<file path="src/rtl/rom_ram_loader.sv">
// rom_ram_loader: bus initiator that copies 16-bit ROM words into byte-wide RAM, low byte first.
// Define ROM_RAM_LOADER_VERIFY_EN to add a read-back check after every byte written.
module rom_ram_loader #(
   parameter int bus_addr_pgm_width  = 11,
   parameter int bus_addr_data_width = 13
) (
   input  logic                           clk,
   input  logic                           rst,
   input  logic                           start,
   input  logic [bus_addr_pgm_width-1:0]  src_a,
   input  logic [bus_addr_data_width-1:0] dst_a,
   input  logic [bus_addr_data_width:0]   len,
   output logic                           busy,
   output logic                           done,
   output logic                           err,
   output logic [bus_addr_pgm_width-1:0]  pmem_a,
   input  logic [15:0]                    pmem_d,
   output logic                           dmem_we,
   output logic                           dmem_re,
   output logic [bus_addr_data_width-1:0] dmem_a,
   output logic [7:0]                     dmem_w,
   input  logic [7:0]                     dmem_r
);
   localparam int PW = bus_addr_pgm_width;
   localparam int DW = bus_addr_data_width;
   localparam logic [PW-1:0] SRC_ONE  = PW'(1'b1);
   localparam logic [DW-1:0] DST_ONE  = DW'(1'b1);
   localparam logic [DW:0]   CNT_ONE  = (DW+1)'(1'b1);
   localparam logic [DW:0]   CNT_ZERO = (DW+1)'(1'b0);

   typedef enum logic [2:0] {
      IDLE   = 3'd0,
      WR_LO  = 3'd1,
      WR_HI  = 3'd2,
      CHK_LO = 3'd3,
      CHK_HI = 3'd4,
      DONE   = 3'd5
   } state_t;

   state_t         state_r, state_s;
   logic [PW-1:0]  src_r, src_s;
   logic [DW-1:0]  dst_r, dst_s;
   logic [DW:0]    cnt_r, cnt_s;
`ifdef ROM_RAM_LOADER_VERIFY_EN
   logic           err_r, err_s;
   logic [7:0]     exp_r, exp_s;
`else
   logic           unused_s;
   assign unused_s = ^dmem_r;
`endif

   // Next-state and working-pointer update.
   always_comb begin
      state_s = state_r;
      src_s   = src_r;
      dst_s   = dst_r;
      cnt_s   = cnt_r;
`ifdef ROM_RAM_LOADER_VERIFY_EN
      err_s   = err_r;
      exp_s   = exp_r;
`endif
      case (state_r)
         IDLE: begin
            if (start) begin
               src_s = src_a;
               dst_s = dst_a;
               cnt_s = len;
`ifdef ROM_RAM_LOADER_VERIFY_EN
               err_s = 1'b0;
`endif
               if (len == CNT_ZERO) begin
                  state_s = DONE;
               end else begin
                  state_s = WR_LO;
               end
            end else begin
               state_s = IDLE;
            end
         end
         WR_LO: begin
            dst_s = dst_r + DST_ONE;
            cnt_s = cnt_r - CNT_ONE;
`ifdef ROM_RAM_LOADER_VERIFY_EN
            exp_s   = pmem_d[7:0];
            state_s = CHK_LO;
`else
            if (cnt_r == CNT_ONE) begin
               state_s = DONE;
            end else begin
               state_s = WR_HI;
            end
`endif
         end
         WR_HI: begin
            dst_s = dst_r + DST_ONE;
            cnt_s = cnt_r - CNT_ONE;
            src_s = src_r + SRC_ONE;
`ifdef ROM_RAM_LOADER_VERIFY_EN
            exp_s   = pmem_d[15:8];
            state_s = CHK_HI;
`else
            if (cnt_r == CNT_ONE) begin
               state_s = DONE;
            end else begin
               state_s = WR_LO;
            end
`endif
         end
`ifdef ROM_RAM_LOADER_VERIFY_EN
         // cnt already counts the byte under check, so zero means it was the last one.
         CHK_LO: begin
            if (dmem_r != exp_r) begin
               err_s   = 1'b1;
               state_s = DONE;
            end else if (cnt_r == CNT_ZERO) begin
               state_s = DONE;
            end else begin
               state_s = WR_HI;
            end
         end
         CHK_HI: begin
            if (dmem_r != exp_r) begin
               err_s   = 1'b1;
               state_s = DONE;
            end else if (cnt_r == CNT_ZERO) begin
               state_s = DONE;
            end else begin
               state_s = WR_LO;
            end
         end
`endif
         DONE:    state_s = IDLE;
         default: state_s = IDLE;
      endcase
   end

   // Output decode from registered state; only pmem_d reaches dmem_w combinationally.
   always_comb begin
      busy    = 1'b0;
      done    = 1'b0;
      dmem_we = 1'b0;
      dmem_re = 1'b0;
      dmem_a  = {DW{1'b0}};
      dmem_w  = 8'h00;
      case (state_r)
         WR_LO: begin
            busy    = 1'b1;
            dmem_we = !rst;
            dmem_a  = dst_r;
            dmem_w  = pmem_d[7:0];
         end
         WR_HI: begin
            busy    = 1'b1;
            dmem_we = !rst;
            dmem_a  = dst_r;
            dmem_w  = pmem_d[15:8];
         end
`ifdef ROM_RAM_LOADER_VERIFY_EN
         CHK_LO, CHK_HI: begin
            busy    = 1'b1;
            dmem_re = !rst;
            dmem_a  = dst_r - DST_ONE;
         end
`endif
         DONE:    done = 1'b1;
         default: busy = 1'b0;
      endcase
   end

   assign pmem_a = src_r;
`ifdef ROM_RAM_LOADER_VERIFY_EN
   assign err = err_r;
`else
   assign err = 1'b0;
`endif

   // State and pointer registers with synchronous reset.
   always_ff @(posedge clk) begin
      if (rst) begin
         state_r <= IDLE;
         src_r   <= {PW{1'b0}};
         dst_r   <= {DW{1'b0}};
         cnt_r   <= CNT_ZERO;
`ifdef ROM_RAM_LOADER_VERIFY_EN
         err_r   <= 1'b0;
         exp_r   <= 8'h00;
`endif
      end else begin
         state_r <= state_s;
         src_r   <= src_s;
         dst_r   <= dst_s;
         cnt_r   <= cnt_s;
`ifdef ROM_RAM_LOADER_VERIFY_EN
         err_r   <= err_s;
         exp_r   <= exp_s;
`endif
      end
   end

endmodule

</file>
<file path="config.mk">
export PLATFORM = ihp-sg13g2
export DESIGN_NAME = rom_ram_loader
export DESIGN_NICKNAME = d
export VERILOG_FILES = /design/src/rtl/rom_ram_loader.sv
export SDC_FILE = /design/constraint.sdc
export NUM_CORES = 1
export LEC_CHECK = 0
export ABC_AREA = 1
export BUFFER_PORTS_ARGS = -buffer_cell sg13g2_buf_2
export CORE_MARGIN = 20
export CORE_UTILIZATION = 52
export DETAILED_ROUTE_END_ITERATION = 16
export GPL_TIMING_DRIVEN = 1
export PLACE_DENSITY_LB_ADDON = 0.08
export SETUP_SLACK_MARGIN = 0.15
export SLEW_MARGIN = 20
export SYNTH_ARGS = -nofsm -noshare
export SYNTH_HDL_FRONTEND = slang
export SYNTH_SLANG_ARGS = --single-unit
</file>
<file path="constraint.sdc">
create_clock -name clk -period 2.2 [get_ports clk]
set_clock_uncertainty 0.2 [all_clocks]
set_input_delay 0.44 -clock clk [delete_from_list [all_inputs] [get_ports clk]]
set_output_delay 0.44 -clock clk [all_outputs]
set_load 0.005 [all_outputs]
</file>
==> results.txt, run 1 <==
Core area: 8750 um^2
Largest stage delay, worst path: 0.20 ns
Final #Nets: 597
Die footprint: 18700 um^2
R2R Path Start: dst_r[1]
CP cell instances: nor2_1, nand2_1, buf_1, buf_1, o21ai_1, buf_2
P&R area growth vs syn: 28.1%
Flop-to-flop setup slack: 0.42 ns
Max_cap viols: 0
Post-DP HPWL: 9540 um
Die Ht: 137 um
CP startpoint kind: register
Sequential area share after synthesis: 41.1%
Synth cell types: 29
Top Family by Delay on Critical Path: buffers and inverters
Pins over their fanout limit: 0
Worst vdd ir: 2.48 mV
Xor-xnor portion of the synthesized cell area: 1.49%
Layout Cell Area excl Fill: 6250 um^2
# IOs: 102
Post-synthesis mux area share: 0%
Fill count: 458
Ys Warns: 1
Crit path max fanout: 8
Largest family of logic cells by synthesized area: compound AO/OA/AOI/OAI gates
Max layer used: Metal5
Worst slew pin tran: 0.348 ns
Dpl cell area: 6080 um^2
Stages on the worst setup path: 6
PortBufs: 91
Root buffer cell: buf_4
Final wirelength: 11600 um
Bufs and invs on worst path: 3
Simple-gate portion of the synthesized area: 24.1%
Worst hold-check path type: register to register
Total power: 2.00 mW
Crit end category: primary output
Hold depth: 2
Critical R2R Capture: dst_r[12]
Largest net degree at the start of global routing: 9
First-pass GRT wire length: 18700 um
Final TNS setup: 0 ns
Initial DRC Count: 167
Worst Hold End: cnt_r[6]
RSZ-0062 raised after global routing: no
Metal3 WL: 5150 um
Power Density: 320 nW/um^2
Total GRT Usage: 8.61%
Crit path arrival time: 1.16 ns
Syn avg cell area: 12.9 um^2
CP Class: register to primary output
Drc violations: 0
H-tree level count: 3
Post-Syn Area: 4880 um^2
WL per Instance: 21.6 um
Critical path's slowest cell: dfrbpq_1
RePlAce Congestion: 0.576
Wl on Metal2: 5960 um
Remaining global-route overflow: 0
Row count: 24
Relative slew slack: 86.1%
Total iterations of the first detailed-routing run: 4
Hold buffers post-CTS: 0
Flops & latches, synth: 41
Setup WS pre-CTS: 0.423 ns
Status: complete, no violations
Minimum clock period: 1.80 ns
Vias in the first global route: 2944
Crit-path most repeated cell: buf_1
# clock sinks: 41
Worst hold margin: 0.113 ns
Initial antenna violation count: 0
Pleak: 182 nW
Clock transition at path regs: 0.05 ns
Metal4 Wirelength: 464 um
TritonCTS buffer count: 9
Crit path required time: 1.56 ns
Number of setup violations in the final report: 0
Most common cell after layout, fill and taps aside: buf_2
Longest Clk Path Bufs: 2
Pins over their slew limit: 0
Fin crit share: 81.6%
Layout cell share with drive strength beyond 1: 20.1%
CTS tree: done
DR vias/cell: 5.44
Fmax: 0.557 GHz
Mapped Cells: 378
Post-route ant nets: 0
Commonest non-fill, non-tap cells in the layout: buf_2 (91), nand2_1 (57), inv_1 (53)
Die X: 137 um
# diodes: 0
Hold path start: cnt_r[6]
Initial Utilization: 55.8%
Vias: 2923
Worst skew pair latency: 0.23 ns
PnR worst setup slack: 0.404 ns
Hold Violations, Final: 0
Tap Cells: 0
Worst R2R Path Depth: 9
Compound-Gate Fraction of Synth Area: 24.6%
through the flow:
step | cells | utilization [%]
CTS | 537 | 71.4
detailed placement | 521 | 69.4
global route | 537 | 71.4
floorplan | 419 | -
finish | 537 | 71.4
global placement | 521 | 69.4
layer usage:
layer   vias to the layer above  global-route usage [%]
Metal1                     1567                       -
Metal2                     1260                    22.2
Metal3                       94                    13.4
Metal4                        2                       0
Metal5                        -                       0
cell families (layout without fill, tap and decap cells):
| kind of cell | count (synthesis) | in the layout |
|---|---|---|
| XOR/XNOR | 5 | 5 |
| flip-flops | 41 | 41 |
| other | 2 | 43 |
| buffers and inverters | 67 | 185 |
| AND/OR/NAND/NOR | 142 | 142 |
| AO/OA/AOI/OAI | 121 | 121 |
flip-flops by register name, summed over array words and instances, names as in the netlist:
signal,flops
cnt_r,14
dst_r,13
pmem_a,11
state_r,3
repair_timing:
action                     4_1_cts  5_1_grt
gates resized for setup          0        1
setup buffers                    0        0
setup endpoints to repair        0        2
synthesized netlist by cell type (all sizes together):
| library cell | instances | share of area [%] |
|---|---|---|
| a21oi | 45 | 8.4 |
| xor2 | 1 | 0.30 |
| a22oi | 5 | 1.1 |
| buf | 19 | 3.0 |
| dfrbpq | 41 | 41 |
| nand3 | 10 | 1.9 |
| nor2b | 8 | 1.5 |
| tiehi | 1 | 0.15 |
| nor4 | 4 | 0.89 |
| o21ai | 50 | 9.3 |
| nor3 | 12 | 2.7 |
| a21o | 12 | 3.1 |
| inv | 48 | 5.4 |
| nand2b | 6 | 1.1 |
| a221oi | 9 | 2.7 |
| nor2 | 34 | 5.1 |
| xnor2 | 4 | 1.2 |
| and2 | 3 | 0.56 |
| nand4 | 4 | 0.89 |
| and3 | 1 | 0.26 |
| nand3b | 2 | 0.52 |
| nand2 | 58 | 8.7 |
| tielo | 1 | 0.15 |
worst register-to-register path: cells and delay by family, from the launching register on:
kind,cells,stage delay [ns]
DFF,1,0.21
and+or+nand+nor,8,1.18
AOI/OAI and AO/OA,1,0.06
area by class of cell:
type	instances	area, um^2	share of cell area (%)
clock buffer	9	131	2.09
clock inverter	7	38.1	0.609
inverter	48	265	4.24
multi-input combinational	268	2450	39.3
sequential	41	2010	32.1
tie	43	312	4.99
timing repair buffer	121	1040	16.7
how the worst max path moves through the flow:
stage | startpoint | end | slack [ns]
after detailed placement | state_r[0] | cnt_r[2] | 0.42
after global routing | cnt_r[0] | cnt_r[11] | 0.23
after global placement | state_r[0] | cnt_r[2] | 0.49
final | state_r[0] | dmem_w[3] | 0.40
after CTS | state_r[0] | dmem_a[7] | 0.24
after floorplan | dst_r[1] | dst_r[11] | 0.68
power by group:
part	internal (mW)	switching, mW	total [mW]
registers	1.14	0.0529	1.19
logic	0.188	0.277	0.466
clock network	0.160	0.187	0.347
total	1.48	0.517	2.00
Note: power is estimated with default switching activity, not from simulation.
==> inputs of run 2 (changes only) <==
==> constraint.sdc (replaced) <==
create_clock -name clk -period 1.8 [get_ports clk]
set_clock_uncertainty 0.2 [all_clocks]
set_input_delay 0.36 -clock clk [delete_from_list [all_inputs] [get_ports clk]]
set_output_delay 0.36 -clock clk [all_outputs]
set_load 0.005 [all_outputs]
==> results.txt, run 2 (synthesis gave the netlist of run 1 again) <==
Final #Nets: 605 (+1.3%)
RePlAce Congestion: 0.578 (+0.31%)
PnR worst setup slack: 0.206 ns (-0.198 ns)
Layout cell share with drive strength beyond 1: 23.7% (+3.6 points)
Final TNS setup: 0 ns (unchanged)
Gate power share: 24.1% (+0.8 points)
Initial antenna violation count: 0 (unchanged)
DR vias/cell: 5.40 (-0.73%)
Vias: 2945 (+0.75%)
# IOs: 102 (unchanged)
Total iterations of the first detailed-routing run: 4 (unchanged)
First-pass GRT wire length: 18000 um (-3.8%)
Bufs and invs on worst path: 4 (+1)
Fin crit share: 88.6%
Largest stage delay, worst path: 0.22 ns (+0.02 ns)
Initial DRC Count: 176 (+5.4%)
Crit path required time: 1.24 ns (-0.32 ns)
Number of setup violations in the final report: 0 (unchanged)
Hold depth: 2 (unchanged)
Total GRT Usage: 8.30% (-0.31 points)
Worst slew pin tran: 0.341 ns (-0.00749 ns)
Top Family by Delay on Critical Path: buffers and inverters
Relative slew slack: 86.4% (+0.30 points)
Longest Clk Path Bufs: 2 (unchanged)
Commonest non-fill, non-tap cells in the layout: buf_2 (94), nand2_1 (54), inv_1 (51)
Tap Cells: 0 (unchanged)
Worst Hold End: dst_r[9]
Critical R2R Capture: pmem_a[10]
R2R Path Start: pmem_a[1]
Fill count: 450 (-1.7%)
Die X: 137 um (unchanged)
Critical path's slowest cell: dfrbpq_2
Pins over their slew limit: 0 (unchanged)
CP cell instances: inv_2, nor3_2, nor2_2, inv_1, buf_4, buf_2
Register bank with the most flops: cnt_r
TritonCTS buffer count: 9 (unchanged)
Row count: 24 (unchanged)
CTS tree: done
PortBufs: 91 (unchanged)
Remaining global-route overflow: 0 (unchanged)
Largest net degree at the start of global routing: 9 (unchanged)
Number of flip-flops in the largest register: 14 (unchanged)
Die footprint: 18700 um^2 (unchanged)
Total power: 2.47 mW (+23%)
RSZ-0062 raised after global routing: yes
Drc violations: 0 (unchanged)
# clock sinks: 41 (unchanged)
Worst vdd ir: 2.88 mV (+16%)
Setup WS pre-CTS: 0.215 ns (-0.209 ns)
Clock transition at path regs: 0.04 ns (about the same)
Crit path arrival time: 1.03 ns (-0.13 ns)
Int Pwr: 1.84 mW (+24%)
P&R area growth vs syn: 31.1%
Worst R2R Path Depth: 12 (+3)
Vias in the first global route: 2871 (-2.5%)
Max_cap viols: 0 (unchanged)
Most common cell after layout, fill and taps aside: buf_2
H-tree level count: 3 (unchanged)
Crit path max fanout: 7 (-1)
Die Ht: 137 um (unchanged)
Sw Share: 25.6% (-0.20 points)
Cell Count Post-Placement: 528 (+1.3%)
Status: complete, no violations
Minimum clock period: 1.59 ns
Fin cells: 545 (+1.5%)
Final wirelength: 11700 um (+0.37%)
Fmax: 0.627 GHz
Pleak: 175 nW (-3.5%)
Worst hold-check path type: register to register
Register share of total power: 59.0% (-0.4 points)
Hold path start: dst_r[9]
Pins over their fanout limit: 0 (unchanged)
Power Density: 386 nW/um^2 (+21%)
Initial Utilization: 55.8% (unchanged)
Post-DP HPWL: 9530 um (about the same)
Hold Violations, Final: 0 (unchanged)
WL per Instance: 21.4 um (-1.1%)
Worst skew pair latency: 0.23 ns (about the same)
Root buffer cell: buf_4
# diodes: 0 (unchanged)
CP Class: register to primary output
CP startpoint kind: register
Post-route ant nets: 0 (unchanged)
Flop-to-flop setup slack: 0.26 ns (-0.16 ns)
Core area: 8750 um^2 (unchanged)
Crit end category: primary output
Clock network power share: 16.9% (-0.4 points)
Switching power: 0.634 mW (+22%)
==> run 2: cell types whose count changed in the layout (fill, tap and decap cells not counted), moves of 3 or more <==
cell      previous run  this run
buf_2               91        94
buf_4                9        14
dfrbpq_1            41        38
dfrbpq_2             0         3
nand2_1             57        54
nand2_2              1         4
nor2_1              33        30
nor2_2               1         4
==> run 2: stage by stage <==
step                      util, %  hold slack [ns]  instance area [um^2]
after floorplan                 -           0.0787                  5180
after global placement       70.0           0.0983                  6130
after detailed placement     70.0            0.105                  6130
after CTS                    72.4            0.118                  6340
after global routing         73.2            0.131                  6400
final                        73.2            0.117                  6400
==> run 2: worst max-delay path by stage <==
stage | startpoint | end | cells past startpoint
2_1_floorplan | dst_r[1] | dst_r[11] | 8
3_3_place_gp | pmem_a[1] | pmem_a[10] | 12
3_5_place_dp | pmem_a[1] | pmem_a[10] | 12
4_1_cts | state_r[2] | dmem_a[10] | 8
5_1_grt | pmem_a[0] | pmem_a[10] | 12
6_report | state_r[0] | busy | 6
==> run 2: power by group through the flow <==
stage / registers, mW / clock network [mW] / logic [mW]
5_1_grt: 1.47 / 0.463 / 0.664
4_1_cts: 1.45 / 0.425 / 0.580
6_report: 1.46 / 0.418 / 0.596
3_5_place_dp: 1.47 / 0 / 0.569
3_3_place_gp: 1.46 / 0 / 0.554
2_1_floorplan: 1.45 / 0 / 0.368
==> run 2: metal layers <==
layer | global-route usage, % | vias to the layer above | routed length, um
Metal1 | - | 1586 | -
Metal2 | 21.2 | 1263 | 5910
Metal3 | 12.9 | 96 | 5260
Metal4 | 0.0489 | 0 | 483
Metal5 | 0 | - | 0
==> run 2: repair_timing <==
action / in CTS / in global routing
pin swaps: 0 / 1
hold buffers: 0 / 0
resized for setup: 13 / 15
setup endpoints to repair: 21 / 28
setup buffers: 1 / 0
==> run 2: final cells by class <==
| type | count | area (um^2) | area share, % |
|---|---|---|---|
| Clock buffer | 9 | 131 | 2.04 |
| Clock inverter | 7 | 38.1 | 0.595 |
| Inverter | 48 | 269 | 4.19 |
| Multi-Input combinational cell | 268 | 2480 | 38.7 |
| Sequential cell | 41 | 2010 | 31.5 |
| Tie cell | 43 | 312 | 4.87 |
| Timing Repair Buffer | 129 | 1160 | 18.1 |
==> run 2: worst reg2reg max path, stage by stage, from the launching register on <==
cell and delay, ns:
dfrbpq_1 0.22, nand2_1 0.09, nor2b_1 0.11, nand2_1 0.11, nor2_2 0.09, nand2_2 0.08, nor2b_2 0.08, nand2_2 0.08
nor2_1 0.06, nand3_1 0.10, and2_1 0.11, a21oi_1 0.08, nor2_1 0.04
==> inputs of run 3 (changes only) <==
--- a/config.mk
+++ b/config.mk
@@ -5,10 +5,11 @@
 export SDC_FILE = /design/constraint.sdc
 export NUM_CORES = 1
 export LEC_CHECK = 0
-export ABC_AREA = 1
 export BUFFER_PORTS_ARGS = -buffer_cell sg13g2_buf_2
+export CELL_PAD_IN_SITES_DETAIL_PLACEMENT = 1
+export CELL_PAD_IN_SITES_GLOBAL_PLACEMENT = 1
 export CORE_MARGIN = 20
-export CORE_UTILIZATION = 52
+export CORE_UTILIZATION = 40
 export DETAILED_ROUTE_END_ITERATION = 16
 export GPL_TIMING_DRIVEN = 1
 export PLACE_DENSITY_LB_ADDON = 0.08
==> results.txt, run 3 <==
Power Density: 345 nW/um^2 (-11%)
Register bank with the most flops: cnt_r
# clock sinks: 41 (unchanged)
Top cell type's share of synthesized area: 38.3% (-2.9 points)
Worst Hold End: dst_r[5]
Longest Clk Path Bufs: 2 (unchanged)
Most common cell after layout, fill and taps aside: buf_2
Post-DP HPWL: 11700 um (+23%)
Worst Setup SP: state_r[0]
Die X: 155 um (+13%)
RSZ-0062 raised after global routing: yes
Final #Nets: 613 (+1.3%)
Max layer used: Metal4
Worst vdd ir: 4.65 mV (+61%)
P&R area growth vs syn: 29.6%
Post-Syn Area: 5250 um^2 (+7.5%)
Row count: 29 (+21%)
Minimum clock period: 1.66 ns (+0.0700 ns)
Hold buffers post-CTS: 0 (unchanged)
Layout cell share with drive strength beyond 1: 25.1% (+1.5 points)
Main synth FF type: dfrbpq_1
Worst hold margin: 0.120 ns (+0.00284 ns)
Total power: 2.35 mW (-5.0%)
Crit path arrival time: 1.10 ns (+0.07 ns)
Fmax: 0.601 GHz (-4.2%)
Initial antenna violation count: 0 (unchanged)
Sequential area share after synthesis: 38.3% (-2.9 points)
Number of setup violations in the final report: 0 (unchanged)
# IOs: 102 (unchanged)
CP Class: register to primary output
Post-route ant nets: 0 (unchanged)
Crit path max fanout: 6 (-1)
Worst hold-check path type: register to register
Initial DRC Count: 147 (-16%)
Drc violations: 0 (unchanged)
Vias: 3205 (+8.8%)
Final wirelength: 14900 um (+28%)
Pleak: 329 nW (+87%)
Syn avg cell area: 14.1 um^2 (+8.9%)
Commonest non-fill, non-tap cells in the layout: buf_2 (100), nor2_1 (44), o21ai_1 (43)
Largest net degree at the start of global routing: 9 (unchanged)
Metal4 Wirelength: 302 um (-37%)
PortBufs: 91 (unchanged)
Largest area contributor in the netlist: dfrbpq_1
Fin crit share: 92.4% (+3.9 points)
Initial Utilization: 41.9% (-14 points)
Tap Cells: 0 (unchanged)
Top cells by area, synth: dfrbpq_1 (38%), o21ai_1 (7.4%), nor2_1 (7.1%)
Clock transition at path regs: 0.05 ns (about the same)
Synth cell types: 37 (+28%)
R2R Path Start: state_r[0]
Pins over their slew limit: 0 (unchanged)
Critical R2R Capture: dst_r[6]
Ys Warns: 1 (unchanged)
Worst slew pin tran: 0.281 ns (-0.0598 ns)
Crit path required time: 1.24 ns (about the same)
# diodes: 0 (unchanged)
Vias in the first global route: 3385 (+18%)
Metal3 WL: 6580 um (+25%)
Hold Violations, Final: 0 (unchanged)
Hold depth: 2 (unchanged)
Max_cap viols: 0 (unchanged)
CP startpoint kind: register
Die Ht: 155 um (+13%)
Hold path start: dst_r[5]
DR vias/cell: 5.80 (+7.3%)
Relative slew slack: 88.8% (+2.4 points)
Cell Count Post-Placement: 519 (-1.7%)
Final TNS setup: 0 ns (unchanged)
Crit end category: primary output
H-tree level count: 3 (unchanged)
RePlAce Congestion: 0.538 (-6.9%)
Total GRT Usage: 8.39% (+0.087 points)
Wl on Metal2: 8030 um (+36%)
Core area: 12500 um^2 (+43%)
Fin cells: 553 (+1.5%)
Worst R2R Path Depth: 9 (-3)
CTS tree: done
First-pass GRT wire length: 22800 um (+27%)
Pins over their fanout limit: 0 (unchanged)
Final Core Density: 54.3% (-19 points)
Worst skew pair latency: 0.23 ns (about the same)
Total iterations of the first detailed-routing run: 4 (unchanged)
Flops & latches, synth: 41 (unchanged)
TritonCTS buffer count: 9 (unchanged)
Remaining global-route overflow: 0 (unchanged)
Mapped Cells: 373 (-1.3%)
Number of flip-flops in the largest register: 14 (unchanged)
Root buffer cell: buf_4
WL per Instance: 27.0 um (+26%)
Flop-to-flop setup slack: 0.25 ns (about the same)
Status: complete, no violations
Synth top cells by count: nor2_1 (51), o21ai_1 (43), dfrbpq_1 (41)
Leading cell type by number of instances after synthesis: nor2_1
Die footprint: 23900 um^2 (+27%)
run 3: changes by cell type after synthesis, moves of 7 or more:
| cell | delta |
|---|---|
| nand2_1 | -37 |
| inv_1 | -30 |
| a21oi_1 | -25 |
| a22oi_1 | +21 |
| nor2_1 | +18 |
| nor3_1 | +14 |
| buf_2 | +12 |
| and2_1 | +11 |
| buf_1 | -11 |
| mux2_1 | +11 |
| o21ai_1 | -7 |
run 3: critical path, stage by stage (launching register included):
cell	delay, ns
dfrbpq_2	0.20
nor2b_2	0.09
o21ai_1	0.18
buf_4	0.18
buf_8	0.09
nor2_2	0.04
buf_2	0.08
run 3: worst max path at each step:
stage	slack, ns	cells after the start	endpoint
after floorplan	0.40	6	dmem_a[1]
after global placement	0.26	7	cnt_r[2]
after detailed placement	0.22	5	pmem_a[9]
after CTS	0.14	6	dmem_a[7]
after global routing	0.05	6	dmem_a[1]
final	0.14	6	dmem_a[7]
run 3: power by group:
group / switching (mW) / internal [mW] / total [mW]
Combinational: 0.283 / 0.232 / 0.515
Sequential: 0.0650 / 1.34 / 1.40
Clock: 0.233 / 0.196 / 0.429
run 3: final cells by class:
class                           count  area [um^2]
Clock buffer                        9          131
Clock inverter                      7         38.1
Fill cell                         957         5720
Inverter                           17         94.3
Multi-Input combinational cell    288         2890
Sequential cell                    41         2010
Tie cell                           43          312
Timing Repair Buffer              148         1330
run 3: cells by family after synthesis:
family,count (synthesis),share of synthesized area [%]
flops,41,38.3
mux,11,3.80
other cells,2,0.277
compound gates,107,21.0
simple gates,170,29.6
buf+inv,42,7.05
run 3: stage by stage:
step | setup WS (ns) | cell area, um^2
global route | 0.0468 | 6800
detailed placement | 0.219 | 6390
finish | 0.136 | 6800
floorplan | 0.401 | 5550
CTS | 0.135 | 6640
global placement | 0.256 | 6390
run 3: routing by layer:
metal | track usage, % | vias up
Metal3 | 13.2 | 56
Metal2 | 21.3 | 1459
Metal5 | 0 | -
Metal1 | - | 1690
Metal4 | 0 | 0
run 3: repair_timing:
item / 4_1_cts / 5_1_grt
resized for setup: 8 / 19
endpoints found under the setup margin: 22 / 38
pin swaps: 1 / 3
setup buffers: 7 / 11
